File: config.mk
export PLATFORM = asap7
export DESIGN_NAME = sprite_renderer
export DESIGN_NICKNAME = d
export VERILOG_FILES = /design/src/rtl/display_pkg.sv /design/src/rtl/pipe_delay.sv /design/src/rtl/sprite_renderer.sv
export SDC_FILE = /design/constraint.sdc
export NUM_CORES = 1
export LEC_CHECK = 0
export BUFFER_PORTS_ARGS = -buffer_cell BUFx3_ASAP7_75t_R
export CORE_MARGIN = 1
export CORE_UTILIZATION = 30
export CORNER = TC
export DETAILED_ROUTE_END_ITERATION = 7
export PLACE_DENSITY = 0.5
export SLEW_MARGIN = 20
export SYNTH_ARGS = -nofsm -noshare
export SYNTH_HDL_FRONTEND = slang
export SYNTH_SLANG_ARGS = --single-unit
File: constraint.sdc
# times in ps, capacitances in fF
create_clock -name pixel_clk_in -period 2770 [get_ports pixel_clk_in]
set_clock_uncertainty 5 [all_clocks]
set_input_delay 415.5 -clock pixel_clk_in [delete_from_list [all_inputs] [get_ports pixel_clk_in]]
set_output_delay 415.5 -clock pixel_clk_in [all_outputs]
set_load 10 [all_outputs]
File: src/rtl/display_pkg.sv
// Raster geometry and colour helpers shared by the display path.
// No logic state; constants and one pure function.
package display_pkg;

  localparam int HCOUNT_W = 10;
  localparam int VCOUNT_W = 9;
  localparam int RGB_W    = 12;

  function automatic logic [RGB_W-1:0] rgb888_to_444(input logic [23:0] c);
    return {c[23:20], c[15:12], c[7:4]};
  endfunction

endpackage

File: src/rtl/pipe_delay.sv
// Fixed-depth W-bit shift register cleared by synchronous reset; DEPTH=0 is a wire.
// Latency DEPTH cycles, no backpressure: one word per cycle.
module pipe_delay #(
  parameter int W     = 1,
  parameter int DEPTH = 1
) (
  input  logic         i_clk,
  input  logic         i_rst,
  input  logic [W-1:0] i_dat,
  output logic [W-1:0] o_dat
);

  generate
    if (DEPTH == 0) begin : g_pass
      assign o_dat = i_dat;
    end else begin : g_shift
      logic [W-1:0] r_sr [DEPTH];

      always_ff @(posedge i_clk) begin
        if (i_rst) begin
          for (int i = 0; i < DEPTH; i++) r_sr[i] <= '0;
        end else begin
          r_sr[0] <= i_dat;
          for (int i = 1; i < DEPTH; i++) r_sr[i] <= r_sr[i-1];
        end
      end

      assign o_dat = r_sr[DEPTH-1];
    end
  endgenerate

endmodule

File: src/rtl/sprite_renderer.sv
// Sprite blitter: window test, flipped ROM addressing, palette lookup and colour-key; latency 1+ROM+PAL+1.
// No backpressure: one raster position in and one pixel out every cycle.
module sprite_renderer
  import display_pkg::*;
#(
  parameter int WIDTH           = 437,
  parameter int HEIGHT          = 277,
  parameter int ADDR_W          = 17,
  parameter int INDEX_W         = 8,
  parameter int ROM_LATENCY     = 2,
  parameter int PAL_LATENCY     = 2,
  parameter int TRANSPARENT_IDX = 0,
  parameter int X_INIT          = 101,
  parameter int Y_INIT          = 103
) (
  input  logic                pixel_clk_in,
  input  logic                rst_in,
  input  logic [HCOUNT_W-1:0] hcount_in,
  input  logic [VCOUNT_W-1:0] vcount_in,
  input  logic [HCOUNT_W-1:0] x_in,
  input  logic [VCOUNT_W-1:0] y_in,
  input  logic                flip_h_in,
  input  logic                flip_v_in,
  output logic [ADDR_W-1:0]   rom_addr_out,
  input  logic [INDEX_W-1:0]  rom_data_in,
  output logic [INDEX_W-1:0]  pal_addr_out,
  input  logic [23:0]         pal_data_in,
  output logic [RGB_W-1:0]    pixel_out,
  output logic                hit_out
);

  logic [HCOUNT_W-1:0] r_xl;
  logic [VCOUNT_W-1:0] r_yl;
  logic                r_fh;
  logic                r_fv;
  logic                r_win0;
  logic [ADDR_W-1:0]   r_rom_addr;
  logic [RGB_W-1:0]    r_pixel;
  logic                r_hit;

  logic                w_frame_start;
  logic [HCOUNT_W-1:0] w_xl;
  logic [VCOUNT_W-1:0] w_yl;
  logic                w_fh;
  logic                w_fv;
  logic [HCOUNT_W:0]   w_x_end;
  logic [VCOUNT_W:0]   w_y_end;
  logic                w_in_win;
  logic [HCOUNT_W-1:0] w_rx;
  logic [VCOUNT_W-1:0] w_ry;
  logic [HCOUNT_W-1:0] w_rx_f;
  logic [VCOUNT_W-1:0] w_ry_f;
  logic [ADDR_W-1:0]   w_addr;
  logic                w_transp;
  logic                w_win_d;
  logic                w_transp_d;

  // The (0,0) sample itself must already see the newly requested position/flip.
  assign w_frame_start = (hcount_in == '0) && (vcount_in == '0);
  assign w_xl = w_frame_start ? x_in      : r_xl;
  assign w_yl = w_frame_start ? y_in      : r_yl;
  assign w_fh = w_frame_start ? flip_h_in : r_fh;
  assign w_fv = w_frame_start ? flip_v_in : r_fv;

  // One extra bit keeps the right/bottom edge from wrapping, so sprites clip.
  assign w_x_end  = {1'b0, w_xl} + (HCOUNT_W+1)'(WIDTH);
  assign w_y_end  = {1'b0, w_yl} + (VCOUNT_W+1)'(HEIGHT);
  assign w_in_win = (hcount_in >= w_xl) && ({1'b0, hcount_in} < w_x_end) &&
                    (vcount_in >= w_yl) && ({1'b0, vcount_in} < w_y_end);

  assign w_rx   = hcount_in - w_xl;
  assign w_ry   = vcount_in - w_yl;
  assign w_rx_f = w_fh ? HCOUNT_W'(WIDTH - 1) - w_rx : w_rx;
  assign w_ry_f = w_fv ? VCOUNT_W'(HEIGHT - 1) - w_ry : w_ry;
  assign w_addr = ADDR_W'(w_ry_f) * ADDR_W'(WIDTH) + ADDR_W'(w_rx_f);

  always_ff @(posedge pixel_clk_in) begin
    if (rst_in) begin
      r_xl       <= HCOUNT_W'(X_INIT);
      r_yl       <= VCOUNT_W'(Y_INIT);
      r_fh       <= 1'b0;
      r_fv       <= 1'b0;
      r_rom_addr <= '0;
      r_win0     <= 1'b0;
    end else begin
      if (w_frame_start) begin
        r_xl <= x_in;
        r_yl <= y_in;
        r_fh <= flip_h_in;
        r_fv <= flip_v_in;
      end
      r_rom_addr <= w_in_win ? w_addr : '0;
      r_win0     <= w_in_win;
    end
  end

  assign rom_addr_out = r_rom_addr;
  assign pal_addr_out = rom_data_in;
  assign w_transp     = (rom_data_in == INDEX_W'(TRANSPARENT_IDX));

  pipe_delay #(.W(1), .DEPTH(ROM_LATENCY + PAL_LATENCY)) u_win_dly (
    .i_clk (pixel_clk_in),
    .i_rst (rst_in),
    .i_dat (r_win0),
    .o_dat (w_win_d)
  );

  pipe_delay #(.W(1), .DEPTH(PAL_LATENCY)) u_transp_dly (
    .i_clk (pixel_clk_in),
    .i_rst (rst_in),
    .i_dat (w_transp),
    .o_dat (w_transp_d)
  );

  always_ff @(posedge pixel_clk_in) begin
    if (rst_in) begin
      r_pixel <= '0;
      r_hit   <= 1'b0;
    end else begin
      r_pixel <= (w_win_d && !w_transp_d) ? rgb888_to_444(pal_data_in) : '0;
      r_hit   <= w_win_d && !w_transp_d;
    end
  end

  assign pixel_out = r_pixel;
  assign hit_out   = r_hit;

endmodule

==> results of run 1 <==
-- metrics by stage --
stage,cells,utilization [%]
6_report,1056,34.1
5_1_grt,1056,34.1
4_1_cts,1056,34.1
3_5_place_dp,1040,33.4
3_3_place_gp,1040,33.4
2_1_floorplan,851,-
-- cell type report --
cell class | count | area (um^2) | area share [%]
Clock inverter | 5 | 0.671 | 0.592
Inverter | 106 | 4.64 | 4.09
Clock buffer | 11 | 1.79 | 1.58
Tap cell | 134 | 3.91 | 3.45
Timing Repair Buffer | 102 | 8.92 | 7.87
Multi-Input combinational cell | 640 | 76.5 | 67.5
Sequential cell | 58 | 16.9 | 14.9
-- worst max-delay path by stage --
stage / start / endpoint / slack, ps / depth (start not counted)
after global routing: vcount_in[0] / rom_addr_out[15] / 969 / 36
after detailed placement: vcount_in[0] / rom_addr_out[15] / 942 / 36
final: vcount_in[0] / rom_addr_out[15] / 1011 / 36
after floorplan: vcount_in[0] / rom_addr_out[15] / 1095 / 35
after global placement: vcount_in[0] / rom_addr_out[15] / 942 / 36
after CTS: vcount_in[0] / rom_addr_out[15] / 1017 / 36
-- report_power, final --
group	total [W]	switching (W)	internal (W)
clock network	0.0000257	0.0000117	0.0000140
registers	0.0000284	0.000000402	0.0000280
logic	0.000159	0.0000736	0.0000857
-- registers in the layout (all words and copies together), names as in the netlist --
signal / flops
hit_out: 1
pixel_out: 12
r_fh: 1
r_fv: 1
r_win0: 1
r_xl: 10
r_yl: 9
rom_addr_out: 17
u_transp_dly.g_shift.r_sr: 2
u_win_dly.g_shift.r_sr: 4
-- worst register-to-register path, delay by kind of cell (launching register included) --
family | cells | stage delay [ps]
adder cells (fa/ha/maj) | 7 | 414
AO/OA/AOI/OAI | 11 | 300
XOR/XNOR | 6 | 219
AND/OR/NAND/NOR | 6 | 194
flip-flops | 1 | 65
buffers and inverters | 2 | 59
-- per-layer routing --
layer,vias to the layer above,routed length [um]
M1,2950,-
M2,3972,913
M3,232,1010
M4,71,108
M5,0,74
M6,0,0
M7,-,0
-- cell usage after synthesis, types with 23 or more instances --
master,n
XOR2x2_ASAP7_75t_R,35
OR2x2_ASAP7_75t_R,23
AND3x1_ASAP7_75t_R,28
OA21x2_ASAP7_75t_R,30
AO21x1_ASAP7_75t_R,56
XNOR2x2_ASAP7_75t_R,67
DFFHQNx1_ASAP7_75t_R,58
NAND2x1_ASAP7_75t_R,43
AND2x2_ASAP7_75t_R,63
INVx1_ASAP7_75t_R,106
NOR2x1_ASAP7_75t_R,39
MAJx2_ASAP7_75t_R,32
BUFx2_ASAP7_75t_R,37
FAx1_ASAP7_75t_R,30
OR3x1_ASAP7_75t_R,37
-- cells by family (layout without fill, tap and decap cells) --
kind of cell,after synthesis,after routing
buf+inv,153,224
simple gates,283,283
compound gates,192,192
xor+xnor,103,103
fa+ha+maj,62,62
flops,58,58
==> flow_summary.yaml, run 1 <==
status:
  status: "completed"
layout:
  area_grow_syn2layout_pct: 11.4
  ratio_of_cells_with_drive_above_1_in_the_final_layout_pct: 43.4
  mostFrequentLayoutCells: "INVx1_ASAP7_75t_R, BUFx3_ASAP7_75t_R, XNOR2x2_ASAP7_75t_R"
  finish.net_count: 1021
  n_fill_cell: 1643
  insertedDiodeCount: 0
  layout.cell_area.non_filler_um2: 113
  most_common_library_cell_in_the_layout_ignoring_fill_and_taps: "INVx1_ASAP7_75t_R"
worst_hold_path:
  worst_hold_path_type: "flip-flop to flip-flop"
  hp-start: "u_win_dly.g_shift.r_sr[1]"
  timing.hold.worst_endpoint: "u_win_dly.g_shift.r_sr[2]"
  min_delay_path_depth: 1
synthesis:
  post_synth_num_cell_types: 47
  postSynthRegisterBits: 58
  synth.area.top_cells: "DFFHQNx1_ASAP7_75t_R, XNOR2x2_ASAP7_75t_R, FAx1_ASAP7_75t_R"
  synth_comb_area_leader: "simple AND/OR/NAND/NOR gates"
  synth_adder_area_share_pct: 10.2
  commonest_register_cell_after_synthesis: "DFFHQNx1_ASAP7_75t_R"
  ys_seq_area_share_pct: 16.6
  yosysTopAreaCellShare_pct: 16.6
  synthesized_area_fraction_occupied_by_xor_and_xnor_cells_pct: 16.3
  synth.cell_area_um2: 102
  netlist_instances: 851
  simple_gate_fraction_of_synth_area_pct: 25.7
  avgSynthCellArea_um2: 0.120
  postSynthNetCount: 955
  netlist.top_cell.by_area: "DFFHQNx1_ASAP7_75t_R"
  synth-compound-area-share_pct: 23.1
  ys_warn_count: 1
  synthArstFlopShare_pct: 0
routing:
  finalWirelength_mm: 2.11
  drt_pre_antenna_iters: 4
  initialDrtViolationCount: 148
  routed_wire_length_per_instance_um: 2.00
  drt_drc_violations_left: 0
  detail_route.vias_per_cell: 6.84
  vias: 7225
  postRouteAntennaNets: 0
global_route:
  grt_util_m3_pct: 12.4
  grt_pass1_wl_mm: 3.36
  via_count_of_the_first_global_routing_pass: 6830
  grtUsageTotal_pct: 6.30
  use_m4_pct: 1.90
  grt-ovfl-total: 0
  largest_net_degree_at_the_start_of_global_routing: 34
  grt.busiest_layer: "M2"
  use_m2_pct: 14.5
floorplan:
  fp-row-count: 67
  start_util_pct: 30.6
  die_x_um: 20.4
  num_io_pins: 112
  chipHeight_um: 20.4
  coreArea_um2: 332
  die_area_um2: 417
sta:
  holdWs_ps: 42.4
  setup_ws_ps: 1011
  number_of_failing_hold_endpoints_at_the_final_stage: 0
  rsz0062_at_grt: "no"
  tns_setup_ps: 0
  timing.final.crit_period_ps: 1759
  report.final.setup_viol: 0
  slew-limit-headroom_pct: 41.1
  final_min_period_over_clock_period_pct: 63.5
  final_max_slew_viol_count: 0
  worst_slew_pin_slew_ps: 189
  fmax_mhz: 568
setup_path:
  timing.critical_path.fanout_max: 25
  timing.critical_path.slowest_cell_delay_ps: 142
  reg2reg_from: "r_yl[0]"
  r2r-end: "rom_addr_out[15]"
  critical_path.startpoint_type: "primary input"
  cp_num_buf_inv: 5
  timing.critical_path.max_delay_family: "adder cells"
  r2r_slack_ps: 1502
  reg2reg_depth: 32
  required_worst_endpoint_ps: 2817
  critical_path.slowest_cell: "FAx1_ASAP7_75t_R"
  worst_path_most_repeated_cell: "XNOR2x2_ASAP7_75t_R"
  timing.critical_path.arrival_ps: 1806
  critPathCaptureType: "flip-flop"
  timing_worst_setup_path_type: "primary input to flip-flop"
cts:
  source_to_sink_clock_delay_at_the_later_pin_of_the_worst_skew_pair_ps: 66
  cts.repair_timing.setup_buffer_count: 0
  clk_transition_reported_paths_ps: 24
  tritoncts_clock_tree: "done"
  cts_made_buffers: 9
  post_cts.resized_instances: 0
  clock-sinks: 58
  root_buffer: "BUFx4_ASAP7_75t_R"
  cts-hold-fix-buffers: 0
  maximum_number_of_buffers_from_clock_root_to_sink: 2
  h_tree_levels: 3
placement:
  gp_weighted_congestion: 0.565
  place.detailed.hpwl_mm: 1.73
  worst_setup_slack_post_dpl_ps: 942
  total_cell_area_at_the_placement_stage_um2: 111
  io_buffer_count: 99
power_and_ir_drop:
  irDropWorstVdd_mv: 0.615
  p_leak_nw: 94.7
  power_density_nw_per_um2: 1880
  p_total_w: 0.000214
job:
  max_cap_violations: 0
(Power assumes the default switching activity.)
==> run 2: changes to the inputs <==
- PLACE_DENSITY: 0.5 -> 0.52
- clock period: 2770 -> 1560 ps (I/O delays scaled with it)
==> run 2 against run 1 <==
Net effect: sequential power rose by 77%; combinational power up 78%; via count is 0.11% lower; critical path type unchanged; critical endpoint unchanged; largest cell class unchanged; largest power group unchanged; highest routed layer unchanged.
==> flow_summary.yaml, run 2 (synthesized netlist as in run 1, its figures left out) <==
layout:
  largest_reg_flops: 17
  regArea_um2: 16.9
  mostFrequentLayoutCells: "INVx1_ASAP7_75t_R, BUFx3_ASAP7_75t_R, XNOR2x2_ASAP7_75t_R"
  ratio_of_cells_with_drive_above_1_in_the_final_layout_pct: 43.5
  most_common_library_cell_in_the_layout_ignoring_fill_and_taps: "INVx1_ASAP7_75t_R"
  post-route-util_pct: 34.2
  n_fill_cell: 1629
  multiInputGateArea_um2: 76.5
  insertedDiodeCount: 0
  area_grow_syn2layout_pct: 11.6
  layout.cell_area.non_filler_um2: 114
  finish.net_count: 1023
job:
  max_cap_violations: 0
cts:
  post_cts.resized_instances: 0
  cts_made_buffers: 9
  maximum_number_of_buffers_from_clock_root_to_sink: 2
  source_to_sink_clock_delay_at_the_later_pin_of_the_worst_skew_pair_ps: 65
  clk_transition_reported_paths_ps: 23
  tritoncts_clock_tree: "done"
  h_tree_levels: 3
  cts-hold-fix-buffers: 0
  root_buffer: "BUFx4_ASAP7_75t_R"
  clock-sinks: 58
  cts.repair_timing.setup_buffer_count: 0
floorplan:
  die_x_um: 20.4
  chipHeight_um: 20.4
  fp-row-count: 67
  coreArea_um2: 332
  num_io_pins: 112
  die_area_um2: 417
  start_util_pct: 30.6
global_route:
  grtUsageTotal_pct: 6.20
  largest_net_degree_at_the_start_of_global_routing: 33
  via_count_of_the_first_global_routing_pass: 6821
  grt_pass1_wl_mm: 3.32
  grt-ovfl-total: 0
setup_path:
  timing.critical_path.max_delay_family: "adder cells"
  reg2reg_from: "r_yl[0]"
  critical_path.slowest_cell: "FAx1_ASAP7_75t_R"
  worst_path_most_repeated_cell: "FAx1_ASAP7_75t_R"
  cp_num_buf_inv: 5
  critPathCaptureType: "flip-flop"
  required_worst_endpoint_ps: 1606
  timing.critical_path.slowest_cell_delay_ps: 122
  critical_path.startpoint_type: "primary input"
  timing.critical_path.fanout_max: 18
  timing_worst_setup_path_type: "primary input to flip-flop"
  timing.critical_path.arrival_ps: 1515
  crit_path_start: "vcount_in[7]"
sta:
  final_min_period_over_clock_period_pct: 94.2
  fmax_mhz: 681
  slew-limit-headroom_pct: 53.4
  worst_slew_pin_slew_ps: 149
  number_of_failing_hold_endpoints_at_the_final_stage: 0
  final_max_slew_viol_count: 0
  rsz0062_at_grt: "no"
  setup_ws_ps: 90.9
  tns_setup_ps: 0
  report.final.setup_viol: 0
  timing.final.crit_period_ps: 1469
routing:
  postRouteAntennaNets: 0
  dr_wl_m4_um: 105
  vias: 7217
  drt_drc_violations_left: 0
  drt-m2-wl_um: 903
  drt_pre_antenna_iters: 4
  finalWirelength_mm: 2.07
  routed_wire_length_per_instance_um: 1.96
  m3_wirelength_um: 983
  initialDrtViolationCount: 143
  detail_route.vias_per_cell: 6.82
power_and_ir_drop:
  irDropWorstVdd_mv: 1.29
  p_leak_nw: 95.1
  power_density_nw_per_um2: 3340
placement:
  place.detailed.hpwl_mm: 1.72
  worst_setup_slack_post_dpl_ps: 22.1
  total_cell_area_at_the_placement_stage_um2: 111
  io_buffer_count: 99
  gp_weighted_congestion: 0.574
worst_hold_path:
  worst_hold_path_type: "flip-flop to flip-flop"
  hp-start: "u_transp_dly.g_shift.r_sr[0][0]"
status:
  status: "completed"
## run 2: cell types whose count changed in the layout (fill, tap and decap cells not counted)
cell / delta
BUFx3_ASAP7_75t_R: +2
BUFx4f_ASAP7_75t_R: +2
INVx5_ASAP7_75t_R: -2
## run 2: report_power, final
group	internal (W)	switching, W
Clock	0.0000263	0.0000194
Combinational	0.000153	0.000130
Sequential	0.0000497	0.000000727
Total	0.000229	0.000151
## run 2: metal layers
layer / GRT usage (%) / vias up / share of wire (%)
M1: - / 2954 / -
M2: 14.4 / 3958 / 44
M3: 12.4 / 231 / 48
M4: 1.50 / 74 / 5.1
M5: 1.84 / 0 / 3.7
M6: 0 / 0 / 0
M7: 0 / - / 0
## run 2: per-stage QoR
stage / power, W / cells / hold slack, ps
global placement: 0.000337 / 1042 / 43.9
global route: 0.000398 / 1058 / 44.0
CTS: 0.000384 / 1058 / 41.7
floorplan: 0.000313 / 851 / 43.9
finish: 0.000379 / 1058 / 40.9
detailed placement: 0.000338 / 1042 / 44.1
## run 2: area by class of cell
cell class / instances / share of cell area [%]
inverter: 106 / 4.08
clock inverter: 3 / 0.411
clock buffer: 13 / 1.79
tap: 134 / 3.44
timing repair buffer: 104 / 8.01
multi-input combinational: 640 / 67.4
sequential: 58 / 14.9
## run 2: worst register-to-register path, delay by kind of cell (launching register included)
kind / cells / stage delay, ps
AO/OA/AOI/OAI: 10 / 276
XOR/XNOR: 4 / 153
adder cells (fa/ha/maj): 9 / 492
buffers and inverters: 3 / 77
flip-flops: 1 / 65
AND/OR/NAND/NOR: 4 / 144
## run 2: final timing paths
check | endpoint | cells past startpoint | slack, ps
worst min-delay path | u_transp_dly.g_shift.r_sr[0][1] | 1 | 41
worst max-delay path | rom_addr_out[15] | 33 | 91
worst max register to register | rom_addr_out[15] | 30 | 336
worst min register to register | u_transp_dly.g_shift.r_sr[0][1] | 1 | 41
==> run 3: changes to the inputs <==
- SYNTH_HIERARCHICAL: default -> 1
- SYNTH_MINIMUM_KEEP_SIZE: default -> 0
==> run 3 against run 2 <==
Net effect: maximum frequency about the same; cell area grew 6.8%; via count up 9.9%; global-route usage increased by 0.33 points; critical endpoint unchanged; largest cell class unchanged.
==> flow_summary.yaml, run 3 <==
status:
  status: "completed"
floorplan:
  die_area_um2: 443
  coreArea_um2: 359
  fp-row-count: 70
  chipHeight_um: 21.0
  start_util_pct: 30.3
  num_io_pins: 112
  die_x_um: 21.0
synthesis:
  synthArstFlopShare_pct: 0
  postSynthRegisterBits: 58
  post_synth_num_cell_types: 53
  synth.area.top_cells: "DFFHQNx1_ASAP7_75t_R, XNOR2x2_ASAP7_75t_R, AND2x2_ASAP7_75t_R"
  yosysTopAreaCellShare_pct: 15.5
  avgSynthCellArea_um2: 0.119
  netlist_instances: 918
  ys_seq_area_share_pct: 15.5
  netlist.top_cell.by_area: "DFFHQNx1_ASAP7_75t_R"
  yosys.cell_count.top_type: "INVx1_ASAP7_75t_R"
  synth.cell_area_um2: 109
  postSynthNetCount: 1022
  ys_warn_count: 34
  synth.cells.most_frequent: "INVx1_ASAP7_75t_R, AND2x2_ASAP7_75t_R, AO21x1_ASAP7_75t_R, XNOR2x2_ASAP7_75t_R, DFFHQNx1_ASAP7_75t_R"
  commonest_register_cell_after_synthesis: "DFFHQNx1_ASAP7_75t_R"
worst_hold_path:
  timing.hold.worst_endpoint: "u_win_dly/g_shift.r_sr[2]"
  worst_hold_path_type: "flip-flop to flip-flop"
  min_delay_path_depth: 1
  hp-start: "u_win_dly/g_shift.r_sr[1]"
sta:
  timing.final.crit_period_ps: 1468
  tns_setup_ps: 0
  worst_slew_pin_slew_ps: 152
  final_max_slew_viol_count: 0
  report.final.setup_viol: 0
  holdWs_ps: 42.8
  rsz0062_at_grt: "no"
  setup_ws_ps: 92.1
  slew-limit-headroom_pct: 52.6
  final_min_period_over_clock_period_pct: 94.1
  number_of_failing_hold_endpoints_at_the_final_stage: 0
  fmax_mhz: 681
layout:
  layout.cell_area.non_filler_um2: 121
  mostFrequentLayoutCells: "INVx1_ASAP7_75t_R, BUFx3_ASAP7_75t_R, AND2x2_ASAP7_75t_R"
  multiInputGateArea_um2: 83.4
  regArea_um2: 16.9
  ratio_of_cells_with_drive_above_1_in_the_final_layout_pct: 42.8
  post-route-util_pct: 33.8
  area_grow_syn2layout_pct: 11.4
  finish.net_count: 1100
  n_fill_cell: 1804
  most_common_library_cell_in_the_layout_ignoring_fill_and_taps: "INVx1_ASAP7_75t_R"
  largest_reg_flops: 17
  insertedDiodeCount: 0
routing:
  initialDrtViolationCount: 125
  drt_drc_violations_left: 0
  postRouteAntennaNets: 0
  drt-m2-wl_mm: 1.01
  detail_route.vias_per_cell: 6.95
  finalWirelength_mm: 2.31
  m3_wirelength_mm: 1.08
  drt_pre_antenna_iters: 3
  vias: 7935
  dr_wl_m4_um: 137
  routed_wire_length_per_instance_um: 2.02
setup_path:
  r2r_slack_ps: 312
  critical_path.slowest_cell: "FAx1_ASAP7_75t_R"
  crit_path_start: "vcount_in[1]"
  timing.critical_path.slowest_cell_delay_ps: 64
  timing.critical_path.arrival_ps: 1516
  required_worst_endpoint_ps: 1608
  r2r-end: "rom_addr_out[15]"
  timing.critical_path.fanout_max: 10
  reg2reg_depth: 36
  critPathCaptureType: "flip-flop"
  critical_path.startpoint_type: "primary input"
  reg2reg_from: "r_yl[0]"
  worst_path_most_repeated_cell: "MAJx2_ASAP7_75t_R"
  timing_worst_setup_path_type: "primary input to flip-flop"
power_and_ir_drop:
  total_switching_power_w: 0.000166
  irDropWorstVdd_mv: 1.44
  power_density_nw_per_um2: 3240
  share_seq_of_total_power_pct: 12.9
  p_leak_nw: 103
  power_frac_comb_pct: 75.5
  power_report.internal_total_w: 0.000227
  sw_frac_of_total_pct: 42.3
  p_clk_share_pct: 11.6
placement:
  place.detailed.hpwl_mm: 1.94
  total_cell_area_at_the_placement_stage_um2: 119
  io_buffer_count: 99
  gp_weighted_congestion: 0.543
  worst_setup_slack_post_dpl_ps: 19.8
job:
  max_cap_violations: 0
cts:
  post_cts.resized_instances: 0
  h_tree_levels: 3
  cts-hold-fix-buffers: 0
  tritoncts_clock_tree: "done"
  cts.repair_timing.setup_buffer_count: 0
  clk_transition_reported_paths_ps: 24
  maximum_number_of_buffers_from_clock_root_to_sink: 2
  source_to_sink_clock_delay_at_the_later_pin_of_the_worst_skew_pair_ps: 66
  cts_made_buffers: 9
  root_buffer: "BUFx4_ASAP7_75t_R"
  clock-sinks: 58
global_route:
  use_m2_pct: 15.7
  largest_net_degree_at_the_start_of_global_routing: 20
  grt_util_m3_pct: 12.7
  grt-ovfl-total: 0
  grt.busiest_layer: "M2"
  grt_pass1_wl_mm: 3.71
  via_count_of_the_first_global_routing_pass: 7464
  use_m4_pct: 1.72
  grtUsageTotal_pct: 6.53
==> run 3: cell types whose count changed in the layout (fill, tap and decap cells not counted), sizes merged, moves of 4 or more <==
cell    change
NOR2        +4
XNOR2       +7
AND2       +13
AO21       +16
AND3       +12
XOR2        -6
NOR3        +4
OA211       +4
MAJ         -5
NAND2       +9
AOI211      -5
INV        +17
AO211       +5
==> run 3: routing by layer <==
layer | vias to the layer above | share of wire, %
M7 | - | 0
M2 | 4355 | 44
M4 | 73 | 5.9
M6 | 0 | 0
M3 | 293 | 47
M5 | 0 | 3.2
M1 | 3214 | -
==> run 3: power by group through the flow <==
stage               clock network, W  registers, W  logic [W]
floorplan                          0     0.0000527   0.000272
global placement                   0     0.0000528   0.000298
detailed placement                 0     0.0000528   0.000299
CTS                        0.0000469     0.0000508   0.000299
global route               0.0000482     0.0000509   0.000313
finish                     0.0000457     0.0000508   0.000297
==> run 3: kinds of logic (layout without fill, tap and decap cells) <==
logic type / count (synthesis) / in the layout / synth area share, %
buffers and inverters: 158 / 241 / 7.87
AND/OR/NAND/NOR: 334 / 334 / 29.2
XOR/XNOR: 104 / 104 / 15.4
AO/OA/AOI/OAI: 207 / 207 / 23.1
flip-flops: 58 / 58 / 15.5
adder cells (fa/ha/maj): 57 / 57 / 8.88
==> run 3: how the worst max path moves through the flow <==
stage                                  end  slack, ps
after floorplan           rom_addr_out[15]         77
after global placement    rom_addr_out[15]         25
after detailed placement  rom_addr_out[15]         20
after CTS                 rom_addr_out[15]         94
after global routing      rom_addr_out[15]         53
final                     rom_addr_out[15]         92
==> run 3: worst max-delay path: cells and delay by family <==
family	cells	cell delay, ps
and+or+nand+nor	9	327
AOI/OAI and AO/OA	11	312
adders and majority gates	8	291
xor gates and xnor gates	7	254
buffers and inverters	4	89
==> run 3: through the flow <==
step,instances,total power [W]
3_5_place_dp,1125,0.000352
2_1_floorplan,918,0.000324
4_1_cts,1141,0.000397
5_1_grt,1141,0.000412
3_3_place_gp,1125,0.000351
6_report,1141,0.000393
==> run 3: layout make-up <==
cell class	count	share of cell area [%]
Multi-Input combinational cell	702	68.7
Inverter	121	4.42
Tap cell	140	3.37
Clock inverter	5	0.553
Timing Repair Buffer	104	7.50
Sequential cell	58	13.9
Clock buffer	11	1.48
